`config.mk`:
```
export PLATFORM = asap7
export DESIGN_NAME = fifo_ctrl_flat
export DESIGN_NICKNAME = d
export VERILOG_FILES = /design/src/rtl/fifo_ctrl_pkg.sv /design/src/rtl/fifo_ctrl_if.sv /design/src/rtl/fifo_ctrl_edge_detect.sv /design/src/rtl/fifo_ctrl.sv /design/src/flat_wrapper.sv
export SDC_FILE = /design/constraint.sdc
export NUM_CORES = 1
export LEC_CHECK = 0
export BUFFER_PORTS_ARGS = -buffer_cell BUFx2_ASAP7_75t_R
export CORE_AREA = 0.5 0.5 8.9 9.1
export CORNER = BC
export CTS_CLUSTER_DIAMETER = 25
export CTS_CLUSTER_SIZE = 28
export DETAILED_ROUTE_END_ITERATION = 7
export DIE_AREA = 0 0 9.4 9.6
export PLACE_DENSITY = 0.82
export SLEW_MARGIN = 40
export SYNTH_ARGS = -nofsm -noshare
export SYNTH_HDL_FRONTEND = slang
export SYNTH_SLANG_ARGS = --single-unit
```
`constraint.sdc`:
```
# times in ps, capacitances in fF
create_clock -name i_clk -period 470 [get_ports i_clk]
set_input_delay 94 -clock i_clk [delete_from_list [all_inputs] [get_ports i_clk]]
set_output_delay 94 -clock i_clk [all_outputs]
set_load 1 [all_outputs]
```
`src/rtl/fifo_ctrl_pkg.sv`:
```
// Shared lab constants and types for the queue controller and its 32x16 distributed RAM.
package fifo_ctrl_pkg;

  localparam int DATA_W = 16;
  localparam int ADDR_W = 5;
  localparam int DEPTH  = 1 << ADDR_W;

  typedef logic [DATA_W-1:0] word_t;
  typedef logic [ADDR_W-1:0] ptr_t;
  typedef logic [ADDR_W:0]   cnt_t;

  // Operation selected for the current cycle; exactly one per cycle.
  typedef enum logic [2:0] {
    OP_IDLE,       // no access, head word previewed on the read port
    OP_PUSH,       // write din at wr_ptr
    OP_POP,        // read head into dout
    OP_POP_DEFER,  // read head now, park the simultaneous push for next cycle
    OP_PEND_WR     // write the parked push word
  } op_e;

endpackage

```
`src/rtl/fifo_ctrl_if.sv`:
```
// Queue-side request/response bundle between a producer/consumer and fifo_ctrl.
interface fifo_ctrl_if;
  import fifo_ctrl_pkg::*;

  logic  push;
  logic  pop;
  word_t din;
  word_t dout;
  logic  full;
  logic  empty;
  cnt_t  count;

  modport master (output push, pop, din, input dout, full, empty, count);
  modport slave  (input push, pop, din, output dout, full, empty, count);

endinterface

```
`src/rtl/fifo_ctrl_edge_detect.sv`:
```
// Rising-edge detector; previous value resets to 1 so a level held through reset gives no pulse.
module fifo_ctrl_edge_detect (
  input  logic i_clk,
  input  logic i_rst,
  input  logic i_sig,
  output logic o_pulse
);

  logic r_prev;

  // Register the previous input level.
  always_ff @(posedge i_clk) begin
    // NOTE: non-blocking assignment so every flop samples pre-edge values.
    if (i_rst) r_prev <= 1'b1;
    else       r_prev <= i_sig;
  end

  assign o_pulse = i_sig & ~r_prev;

endmodule

```
`src/rtl/fifo_ctrl.sv`:
```
// Circular-buffer controller driving an external 32x16 RAM (async read).
module fifo_ctrl
  import fifo_ctrl_pkg::*;
(
  input  logic            i_clk,
  input  logic            i_rst,
  fifo_ctrl_if.slave      bus,
  output ptr_t            o_mem_a,
  output word_t           o_mem_wd,
  output logic            o_mem_we,
  input  word_t           i_mem_rd
);

  logic  w_push_e, w_pop_e;
  logic  w_full, w_empty;
  op_e   w_op;

  ptr_t  r_wr_ptr, r_rd_ptr;
  cnt_t  r_count;
  logic  r_pend;
  word_t r_pend_d;
  word_t r_dout;

  fifo_ctrl_edge_detect u_push_edge (
    .i_clk(i_clk), .i_rst(i_rst), .i_sig(bus.push), .o_pulse(w_push_e)
  );

  fifo_ctrl_edge_detect u_pop_edge (
    .i_clk(i_clk), .i_rst(i_rst), .i_sig(bus.pop), .o_pulse(w_pop_e)
  );

  assign w_full  = (r_count == cnt_t'(DEPTH));
  assign w_empty = (r_count == '0);

  // Pick this cycle's operation: parked push first, then pop, then push.
  always_comb begin
    // NOTE: default assignment first so no path leaves w_op unassigned (no latch).
    w_op = OP_IDLE;
    if (i_rst)                     w_op = OP_IDLE;
    else if (r_pend)               w_op = OP_PEND_WR;
    else if (w_pop_e && !w_empty)  w_op = w_push_e ? OP_POP_DEFER : OP_POP;
    else if (w_push_e && !w_full)  w_op = OP_PUSH;
  end

  // Drive the RAM port; idle and pop cycles address the head word.
  always_comb begin
    o_mem_a  = r_rd_ptr;
    o_mem_wd = bus.din;
    o_mem_we = 1'b0;
    case (w_op)
      OP_PUSH: begin
        o_mem_a  = r_wr_ptr;
        o_mem_we = 1'b1;
      end
      OP_PEND_WR: begin
        o_mem_a  = r_wr_ptr;
        o_mem_wd = r_pend_d;
        o_mem_we = 1'b1;
      end
      default: ;
    endcase
  end

  // Advance pointers, occupancy, the parked push and the dequeued word.
  always_ff @(posedge i_clk) begin
    // NOTE: queue storage is the external RAM and is not cleared; resetting the pointers
    // and count is enough to make stale words unreachable.
    if (i_rst) begin
      r_wr_ptr <= '0;
      r_rd_ptr <= '0;
      r_count  <= '0;
      r_pend   <= 1'b0;
      r_pend_d <= '0;
      r_dout   <= '0;
    end else begin
      case (w_op)
        OP_PUSH: begin
          r_wr_ptr <= r_wr_ptr + ptr_t'(1);
          r_count  <= r_count + cnt_t'(1);
        end
        OP_PEND_WR: begin
          r_wr_ptr <= r_wr_ptr + ptr_t'(1);
          r_count  <= r_count + cnt_t'(1);
          r_pend   <= 1'b0;
        end
        OP_POP: begin
          r_rd_ptr <= r_rd_ptr + ptr_t'(1);
          r_count  <= r_count - cnt_t'(1);
          r_dout   <= i_mem_rd;
        end
        OP_POP_DEFER: begin
          r_rd_ptr <= r_rd_ptr + ptr_t'(1);
          r_count  <= r_count - cnt_t'(1);
          r_dout   <= i_mem_rd;
          r_pend   <= 1'b1;
          r_pend_d <= bus.din;
        end
        default: ;
      endcase
    end
  end

  assign bus.dout  = r_dout;
  assign bus.full  = w_full;
  assign bus.empty = w_empty;
  assign bus.count = r_count;

endmodule

```
`src/flat_wrapper.sv`:
```
// flat-port wrapper written by rule: the top's interface ports become plain ports
module fifo_ctrl_flat import fifo_ctrl_pkg::*;
  (i_clk, i_rst, o_mem_a, o_mem_wd, o_mem_we, i_mem_rd, bus_push, bus_pop, bus_din, bus_dout, bus_full, bus_empty, bus_count);
  fifo_ctrl_if bus_i ();
  input  logic i_clk;
  input  logic i_rst;
  output ptr_t o_mem_a;
  output word_t o_mem_wd;
  output logic o_mem_we;
  input  word_t i_mem_rd;
  input wire logic [$bits(bus_i.push)-1:0] bus_push;
  input wire logic [$bits(bus_i.pop)-1:0] bus_pop;
  input wire logic [$bits(bus_i.din)-1:0] bus_din;
  output wire logic [$bits(bus_i.dout)-1:0] bus_dout;
  output wire logic [$bits(bus_i.full)-1:0] bus_full;
  output wire logic [$bits(bus_i.empty)-1:0] bus_empty;
  output wire logic [$bits(bus_i.count)-1:0] bus_count;
  assign bus_i.push = bus_push;
  assign bus_i.pop = bus_pop;
  assign bus_i.din = bus_din;
  assign bus_dout = bus_i.dout;
  assign bus_full = bus_i.full;
  assign bus_empty = bus_i.empty;
  assign bus_count = bus_i.count;
  fifo_ctrl u_core (.i_clk(i_clk), .i_rst(i_rst), .bus(bus_i), .o_mem_a(o_mem_a), .o_mem_wd(o_mem_wd), .o_mem_we(o_mem_we), .i_mem_rd(i_mem_rd));
endmodule
```
==> results of run 1 <==
==> cell usage in the layout (no fill, tap or decap), drive strengths merged <==
cell type,netlist,routed
OAI22,1,1
AOI21,5,5
AND3,9,9
OA211,18,18
OAI21,3,3
AO32,1,1
OR4,5,5
NOR3,2,2
AND5,2,2
AO31,1,1
AO21,36,36
OA21,25,25
OR5,1,1
NOR2,20,20
DFFHQN,51,51
FA,1,1
OR2,6,6
BUF,23,91
NAND3,2,2
OA31,1,1
INV,30,31
AND2,9,9
NAND2,24,24
AND4,2,2
AOI221,1,1
XOR2,1,1
OR3,11,11
==> final cells by class <==
cell class | count | area (µm²) | share of cell area
clock buffers | 7 | 1.239 | 0.02791
clock inverters | 1 | 0.1166 | 0.002627
inverters | 30 | 1.356 | 0.03054
multi-input cells | 187 | 18.84 | 0.4243
flip-flops and latches | 51 | 14.87 | 0.3350
well taps | 62 | 1.808 | 0.04072
repair buffers | 84 | 6.167 | 0.1389
==> registers in the layout, indices dropped and copies added, names as in the netlist <==
register	flops
u_core.bus.count	6
u_core.bus.dout	16
u_core.r_pend	1
u_core.r_pend_d	16
u_core.r_rd_ptr	5
u_core.r_wr_ptr	5
u_core.u_pop_edge.r_prev	1
u_core.u_push_edge.r_prev	1
==> final timing paths <==
kind,cells past startpoint,end,startpoint
setup / recovery,7,o_mem_a[2],u_core.bus.count[2]
setup reg to reg,10,u_core.bus.count[4],u_core.bus.count[2]
hold reg to reg,2,u_core.r_rd_ptr[2],u_core.r_rd_ptr[2]
hold / removal,2,u_core.r_rd_ptr[2],u_core.r_rd_ptr[2]
==> cell families (layout without fill, tap and decap cells) <==
kind of cell               Yosys count  count (layout)
buffers and inverters               53             122
adders and majority gates            1               1
AOI/OAI and AO/OA                   92              92
DFF                                 51              51
and+or+nand+nor                     93              93
xor gates and xnor gates             1               1
==> routing by layer <==
layer | routed length (µm) | track usage | vias to the layer above
M6 | 0 | 0 | 0
M3 | 300 | 0.1779 | 157
M2 | 263 | 0.2041 | 1413
M7 | 0 | 0 | -
M1 | - | - | 1117
M5 | 34 | 0.03158 | 0
M4 | 55 | 0.03568 | 47
==> power by group through the flow <==
stage / sequential, mW / combinational [mW] / clock, mW
6_report: 0.170 / 0.0376 / 0.134
3_5_place_dp: 0.176 / 0.0377 / 0
4_1_cts: 0.170 / 0.0378 / 0.134
5_1_grt: 0.170 / 0.0394 / 0.137
2_1_floorplan: 0.175 / 0.0246 / 0
3_3_place_gp: 0.176 / 0.0374 / 0
==> critical path, delay by kind of cell, from the launching register on <==
kind	cells	cell delay (ps)
AO/OA/AOI/OAI	3	95
buffers and inverters	2	36
AND/OR/NAND/NOR	2	62
flip-flops	1	63
==> stage by stage <==
stage               setup WS [ps]  std cells
finish                      70.56        422
global placement            82.49        414
global route                61.65        422
floorplan                   124.9        291
detailed placement          77.95        414
CTS                         73.89        422
==> results.toml, run 1 <==
[outcome]
run_status = "complete, no violations"

[clock_network]
cts_setup_buffers = 0
cts_inserted_buffers = 5
hold_buffers = 0
clk_latency_ps = 44
root_buffer = "BUFx2"
cts_max_level = 2
post_cts_resized = 0
clock_path_buffers = 2
cts_tree = "done"
clk_pin_slew_ps = 38
cts.sinks = 51

[die]
core_um2 = 69.60
die_area_um2 = 90.24
dieWidth_um = 9.400
ios = 82
row_count = 31
initial_core_util = 0.5371
die_h_um = 9.600

[finish]
final_cell_area_um2 = 44.40
post-route-util = 0.6378
synthToLayoutAreaGrowth_pct = 18.76
drive_gt1_frac = 0.4361
nets = 396
fill_cells = 391
n_antenna_cell = 0

[sta]
report.final.slew_viol_count = 0
setup_violations = 0
max_slew_margin = 0.6512
grt_setup_unrepaired = "no"
skew_ps = 4.990
fin_tns_setup_ps = 0
finalHoldViolations = 0
period_needed_ps = 399.4
min_period_over_period = 0.8499
hold_ws_ps = 50.10
worstMarginPinSlew_ps = 111.6
max_clock_freq_mhz = 2504

[synth]
async_reset_ff_frac = 0
synth_common_cells = "DFFHQNx1 (51), AO21x1 (36), INVx1 (29)"
yosysWarnings = 1
ys_seq_area_frac = 0.3978
yosysTopAreaCell = "DFFHQNx1"
synth_nets = 328
netlist-cell-type-count = 33
synth_area_um2 = 37.38
synth_comb_area_leader = "compound AO/OA/AOI/OAI gates"
synthAdderAreaFrac = 0.005460
synth_compound_gate_area_share = 0.2586
ys_top_cells_by_area = "DFFHQNx1 (40%), AO21x1 (8.4%), OA21x2 (6.8%), NAND2x1 (5.6%), OA211x2 (5.6%)"
synth-xor-area-share = 0.004290
synth-simple-area-share = 0.2356
synth-seq-cells = 51
yosysMostFrequentCell = "DFFHQNx1"
synthCells = 291
synthFlopType = "DFFHQNx1"
syn_area_per_cell_um2 = 0.1285
yosysTopAreaCellShare = 0.3978

[worst_setup_path]
arrival_ps = 305
critPathMaxStageDelay_ps = 63
path_max_fanout = 16
worstSetupStartpointType = "flop"
r2r_slack_ps = 117
end_kind = "output pin"
worstPathRequired_ps = 376
criticalPathCategory = "flop to output pin"
cp_slowest_cell = "DFFHQNx1"
path_cells = "AND5x2 > AO21x1 > AO32x2 > INVx4 > AND2x2 > AOI21x1 > BUFx2"

[min_path]
hp-class = "flop to flop"

[power]
clkPwrFrac = 0.392
powerDensity_nw_per_um2 = 7674
vdd_ir_drop_max_uv = 2071
p_int_mw = 0.2614
share_comb_of_total_power = 0.110
p_seq_frac = 0.498
swShare = 0.2325
p_switching_mw = 0.07922
total_power_mw = 0.3407
p_leak_nw = 28.19

[placement]
dp_hpwl_um = 471.8
gp_congestion = 0.5351
portBuffers = 81
dpl_cell_area_um2 = 43.04

[drt]
drt-total-wl_um = 654
drtIter0Drc = 80
firstDrtPassIters = 3
drc = 0
avgRoutedWirePerCell_um = 1.550
num_vias = 2734
vias_per_cell = 6.479
ant_nets = 0

[global_route]
grt_pass1_wl_um = 1088
grt.overflow.total = 0
grt_usage = 0.09185
grt_max_degree = 35
grt_pass1_vias = 2665

[job]
drv_cap = 0
Power figures use the tool's default switching activity.
==> run 2: changes to the inputs <==
--- a/config.mk
+++ b/config.mk
@@ -6,13 +6,13 @@
 export NUM_CORES = 1
 export LEC_CHECK = 0
 export BUFFER_PORTS_ARGS = -buffer_cell BUFx2_ASAP7_75t_R
-export CORE_AREA = 0.5 0.5 8.9 9.1
+export CORE_AREA = 0.5 0.5 9.5 9.7
 export CORNER = BC
 export CTS_CLUSTER_DIAMETER = 25
 export CTS_CLUSTER_SIZE = 28
 export DETAILED_ROUTE_END_ITERATION = 7
-export DIE_AREA = 0 0 9.4 9.6
-export PLACE_DENSITY = 0.82
+export DIE_AREA = 0 0 10 10.2
+export PLACE_DENSITY = 0.76
 export SLEW_MARGIN = 40
 export SYNTH_ARGS = -nofsm -noshare
 export SYNTH_HDL_FRONTEND = slang
==> constraint.sdc (replaced) <==
# times in ps, capacitances in fF
create_clock -name i_clk -period 330 [get_ports i_clk]
set_input_delay 66 -clock i_clk [delete_from_list [all_inputs] [get_ports i_clk]]
set_output_delay 66 -clock i_clk [all_outputs]
set_load 1 [all_outputs]
==> run 2 against run 1 <==
  * Final cell count up 2.4%
  * Hold slack got worse by 14 ps
  * First-iteration DRC count up 3.8%
  * Critical path type unchanged
==> results.toml, run 2 (same netlist as run 1, synthesis figures left out) <==
[worst_setup_path]
r2r_slack_ps = 31
reg2reg_to = "u_core.bus.count[4]"
crit_family = "compound AO/OA/AOI/OAI gates"
worstPathRequired_ps = 264
r2r-start = "u_core.bus.count[4]"
worstSetupStartpointType = "flop"
cp_slowest_cell = "DFFHQNx1"
end_kind = "output pin"
path_buf_inv = 2
path_max_fanout = 12
path_cells = "AND5x2 > AO21x1 > AO32x2 > BUFx3 > AND2x2 > AOI21x1 > BUFx2"
worstRegToRegCells = 10
critPathMaxStageDelay_ps = 54
arrival_ps = 252
criticalPathCategory = "flop to output pin"

[die]
ios = 82
die_area_um2 = 102.0
initial_core_util = 0.4709
row_count = 33
dieWidth_um = 10
die_h_um = 10.20
core_um2 = 79.39

[finish]
n_antenna_cell = 0
final_cell_mix = "BUFx2 (87), DFFHQNx1 (51), AO21x1 (36), INVx1 (29), OA21x2 (25)"
drive_gt1_frac = 0.4454
post-route-util = 0.5594
nets = 404
synthToLayoutAreaGrowth_pct = 18.80
layout_commonest_cell = "BUFx2"

[global_route]
grt_pass1_vias = 2692
grt_usage = 0.08155
grt_pass1_wl_um = 1093
grt_max_degree = 33
grt.overflow.total = 0

[clock_network]
clk_pin_slew_ps = 34
root_buffer = "BUFx2"
clock_path_buffers = 2
cts_tree = "done"
post_cts_resized = 0
cts_inserted_buffers = 5
cts_setup_buffers = 0
cts.sinks = 51
hold_buffers = 0
clk_latency_ps = 42
cts_max_level = 2

[sta]
finalHoldViolations = 0
report.final.slew_viol_count = 0
skew_ps = 5.374
max_clock_freq_mhz = 3141
setup_violations = 0
grt_setup_unrepaired = "no"
min_period_over_period = 0.9648
worstMarginPinSlew_ps = 106.0
period_needed_ps = 318.4
fin_tns_setup_ps = 0
max_slew_margin = 0.6686

[min_path]
min_from = "bus_pop"
whs_endpoint = "u_core.u_pop_edge.r_prev"
hp-class = "input pin to flop"
hold_depth = 2

[drt]
num_vias = 2809
drtIter0Drc = 83
drt-total-wl_um = 673
ant_nets = 0
vias_per_cell = 6.502
firstDrtPassIters = 3
drc = 0
avgRoutedWirePerCell_um = 1.558

[placement]
gp_congestion = 0.5423
portBuffers = 81
dp_hpwl_um = 502.5

[job]
drv_cap = 0

[power]
total_power_mw = 0.3913
vdd_ir_drop_max_uv = 2545
p_leak_nw = 28.53
powerDensity_nw_per_um2 = 8811

[outcome]
run_status = "complete, no violations"
## run 2: cell count changes in the layout (fill, tap and decap cells not counted)
cell,change
INVx6,-1
BUFx2,+1
BUFx3,+6
BUFx6f,+2
BUFx24,-2
## run 2: report_power, final
| part | switching [mW] | internal [mW] | leakage [nW] |
|---|---|---|---|
| sequential | 0.00265 | 0.238 | 8.36 |
| clock | 0.0702 | 0.0247 | 0.261 |
| combinational | 0.0257 | 0.0301 | 19.9 |
| total | 0.0986 | 0.293 | 28.5 |
## run 2: how the worst max path moves through the flow
stage | start | end | slack [ps] | cells after the start
final | u_core.bus.count[4] | o_mem_a[0] | 12 | 7
after global routing | u_core.bus.count[4] | o_mem_a[0] | 7 | 7
after CTS | u_core.bus.count[4] | o_mem_a[0] | 13 | 7
after detailed placement | bus_pop | u_core.bus.count[4] | 24 | 11
after global placement | bus_pop | u_core.bus.count[4] | 29 | 11
after floorplan | i_rst | u_core.bus.count[4] | 13 | 12
## run 2: area by class of cell
type | instances | area (µm²)
Inverter | 30 | 1.356
Tap cell | 66 | 1.925
Sequential cell | 51 | 14.87
Timing Repair Buffer | 92 | 6.984
Clock buffer | 6 | 0.4374
Fill cell | 438 | 34.98
Multi-Input combinational cell | 187 | 18.84
## run 2: layer usage
metal / part of all wire / vias up / global-route usage / wire length [µm]
M4: 0.095 / 43 / 0.02889 / 64
M3: 0.45 / 176 / 0.1544 / 305
M6: 0 / 0 / 0 / 0
M1: - / 1131 / - / -
M7: 0 / - / 0 / 0
M2: 0.41 / 1459 / 0.1895 / 275
M5: 0.042 / 0 / 0.02522 / 28
## run 2: per-stage QoR
stage / setup WS (ps) / cell area [µm²] / instances / hold WS (ps)
detailed placement: 23.58 / 43.97 / 426 / 48.75
floorplan: 12.93 / 37.38 / 291 / 46.21
global placement: 29.26 / 43.97 / 426 / 47.83
finish: 11.60 / 44.41 / 432 / 36.08
CTS: 13.42 / 44.41 / 432 / 36.05
global route: 6.505 / 44.41 / 432 / 34.65
==> run 3: changes to the inputs <==
--- a/config.mk
+++ b/config.mk
@@ -6,14 +6,16 @@
 export NUM_CORES = 1
 export LEC_CHECK = 0
 export BUFFER_PORTS_ARGS = -buffer_cell BUFx2_ASAP7_75t_R
-export CORE_AREA = 0.5 0.5 9.5 9.7
+export CORE_AREA = 0.5 0.5 9.3 9.5
 export CORNER = BC
 export CTS_CLUSTER_DIAMETER = 25
 export CTS_CLUSTER_SIZE = 28
 export DETAILED_ROUTE_END_ITERATION = 7
-export DIE_AREA = 0 0 10 10.2
+export DIE_AREA = 0 0 9.8 10
 export PLACE_DENSITY = 0.76
 export SLEW_MARGIN = 40
 export SYNTH_ARGS = -nofsm -noshare
 export SYNTH_HDL_FRONTEND = slang
+export SYNTH_HIERARCHICAL = 1
+export SYNTH_MINIMUM_KEEP_SIZE = 0
 export SYNTH_SLANG_ARGS = --single-unit
==> run 3 against run 2 <==
  * Critical path depth stayed put
  * Register-to-register slack better by 23 ps
  * Clock power is 28% higher
  * Global-route usage is 0.061 points higher
  * First-iteration DRC count is 29% higher
  * Combinational power is 23% higher
  * Core utilization is 0.55 points lower
  * Sequential power hardly changed
  * Largest cell class unchanged
  * Clock skew is 0.95 ps lower
  * Non-clock buffer count is 5 lower
  * Wire length is 7.0% lower
  * Synthesized area is 4.5% lower
==> results.toml, run 3 <==
[outcome]
run_status = "complete, no violations"

[die]
ios = 82
die_area_um2 = 98.00
core_um2 = 77.94
row_count = 33
die_h_um = 10
initial_core_util = 0.4579
dieWidth_um = 9.800

[drt]
num_vias = 2582
drtIter0Drc = 107
avgRoutedWirePerCell_um = 1.512
m4WireLength_um = 48
drc = 0
wirelength_m2_um = 257
firstDrtPassIters = 3
vias_per_cell = 6.237
route.m3.wl_um = 283
drt-total-wl_um = 626
ant_nets = 0

[synth]
yosysTopAreaCellShare = 0.4167
synth_nets = 310
yosysWarnings = 35
synthCells = 273
synthFlopType = "DFFHQNx1"
ys_top_cells_by_area = "DFFHQNx1 (42%), OA211x2 (11%), AO21x1 (8.1%), NAND2x1 (5.6%), NOR2x1 (4.2%)"
ys_seq_area_frac = 0.4167
yosysMostFrequentCell = "DFFHQNx1"
yosysTopAreaCell = "DFFHQNx1"
syn_area_per_cell_um2 = 0.1307
synth-seq-cells = 51
synth_area_um2 = 35.69
synth_common_cells = "DFFHQNx1 (51), AO21x1 (33), OA211x2 (33)"
netlist-cell-type-count = 32
async_reset_ff_frac = 0

[sta]
grt_setup_unrepaired = "no"
max_slew_margin = 0.6468
worstMarginPinSlew_ps = 113.0
min_period_over_period = 0.9677
fin_tns_setup_ps = 0
period_needed_ps = 319.4
skew_ps = 4.428
max_clock_freq_mhz = 3131
timing.final.ws_setup_ps = 10.65
finalHoldViolations = 0
report.final.slew_viol_count = 0
setup_violations = 0

[min_path]
hp-class = "input pin to flop"

[placement]
dpl_cell_area_um2 = 42.41
portBuffers = 81
gp_congestion = 0.5384
dp_hpwl_um = 451.6
dp_cells = 406
pre_cts_ws_ps = 34.52

[finish]
layout_commonest_cell = "BUFx2"
nets = 384
drive_gt1_frac = 0.4741
synthToLayoutAreaGrowth_pct = 20.96
post-route-util = 0.5539
final_cell_mix = "BUFx2 (88), DFFHQNx1 (50), AO21x1 (33), OA211x2 (33), INVx1 (30)"
n_antenna_cell = 0
fin_cells = 414
final_cell_area_um2 = 43.17
fill_cells = 440

[clock_network]
cts_max_level = 2
post_cts_resized = 0
hold_buffers = 0
clock_path_buffers = 2
root_buffer = "BUFx2"
cts.sinks = 51
cts_inserted_buffers = 5
clk_latency_ps = 42
cts_tree = "done"
clk_pin_slew_ps = 33
cts_setup_buffers = 0

[worst_setup_path]
arrival_ps = 253
r2r_slack_ps = 54
end_kind = "output pin"
path_max_fanout = 8
worstPathRequired_ps = 264
criticalPathCategory = "flop to output pin"
worstSetupStartpointType = "flop"

[global_route]
grt_usage = 0.08216
grt_pass1_wl_um = 1069
grt.overflow.total = 0
grt_max_degree = 34
grt_pass1_vias = 2502

[power]
p_leak_nw = 27.64
vdd_ir_drop_max_uv = 2662
powerDensity_nw_per_um2 = 9987

[job]
drv_cap = 0
==> run 3: worst paths after layout <==
kind                                           from                   endpoint  cells past startpoint
worst max register to register  u_core/bus.count[2]        u_core/bus.count[4]                     10
worst min-delay path                       bus_push  u_core/u_push_edge/r_prev                      2
worst min register to register   u_core/r_rd_ptr[3]         u_core/r_rd_ptr[3]                      2
worst max-delay path            u_core/bus.count[2]                 o_mem_a[0]                      7
==> run 3: cell type report <==
class                           instances  area, µm²  share of cell area
Timing Repair Buffer                   87      6.430              0.1489
Inverter                               31      1.385             0.03208
Tap cell                               66      1.925             0.04458
Sequential cell                        51      14.89              0.3448
Clock buffer                            8     0.7436             0.01722
Multi-Input combinational cell        171      17.80              0.4124
==> run 3: stage by stage <==
stage / power, mW / hold slack, ps
5_1_grt: 0.4433 / 37.67
3_5_place_dp: 0.3194 / 47.99
4_1_cts: 0.4337 / 39.44
3_3_place_gp: 0.3190 / 48.00
2_1_floorplan: 0.2950 / 45.86
6_report: 0.4311 / 39.92
==> run 3: where the power goes <==
| group | total, mW | internal (mW) | switching (mW) | leakage [nW] |
|---|---|---|---|---|
| Sequential | 0.241 | 0.238 | 0.00357 | 8.40 |
| Clock | 0.121 | 0.0490 | 0.0720 | 0.533 |
| Combinational | 0.0687 | 0.0359 | 0.0329 | 18.7 |
| Total | 0.431 | 0.323 | 0.108 | 27.6 |
==> run 3: cells by family after synthesis <==
logic type / synth area share
buf+inv: 0.08456
compound gates: 0.2308
fa+ha+maj: 0.005719
simple gates: 0.2255
flops: 0.4167
xor+xnor: 0.03676
==> run 3: metal layers <==
metal,share of wire,vias up,track usage
M5,0.058,0,0.03536
M6,0,0,0
M2,0.41,1334,0.1903
M4,0.077,46,0.02636
M3,0.45,141,0.1513
M1,-,1061,-
M7,0,-,0
==> run 3: worst max-delay path, cell delays in order, from the launching register on <==
cell and delay, ps:
DFFHQNx2 56, AND5x2 34, AND5x1 31, AO221x1 22, BUFx3 23, AND2x2 20
AOI21x1 7, BUFx2 16
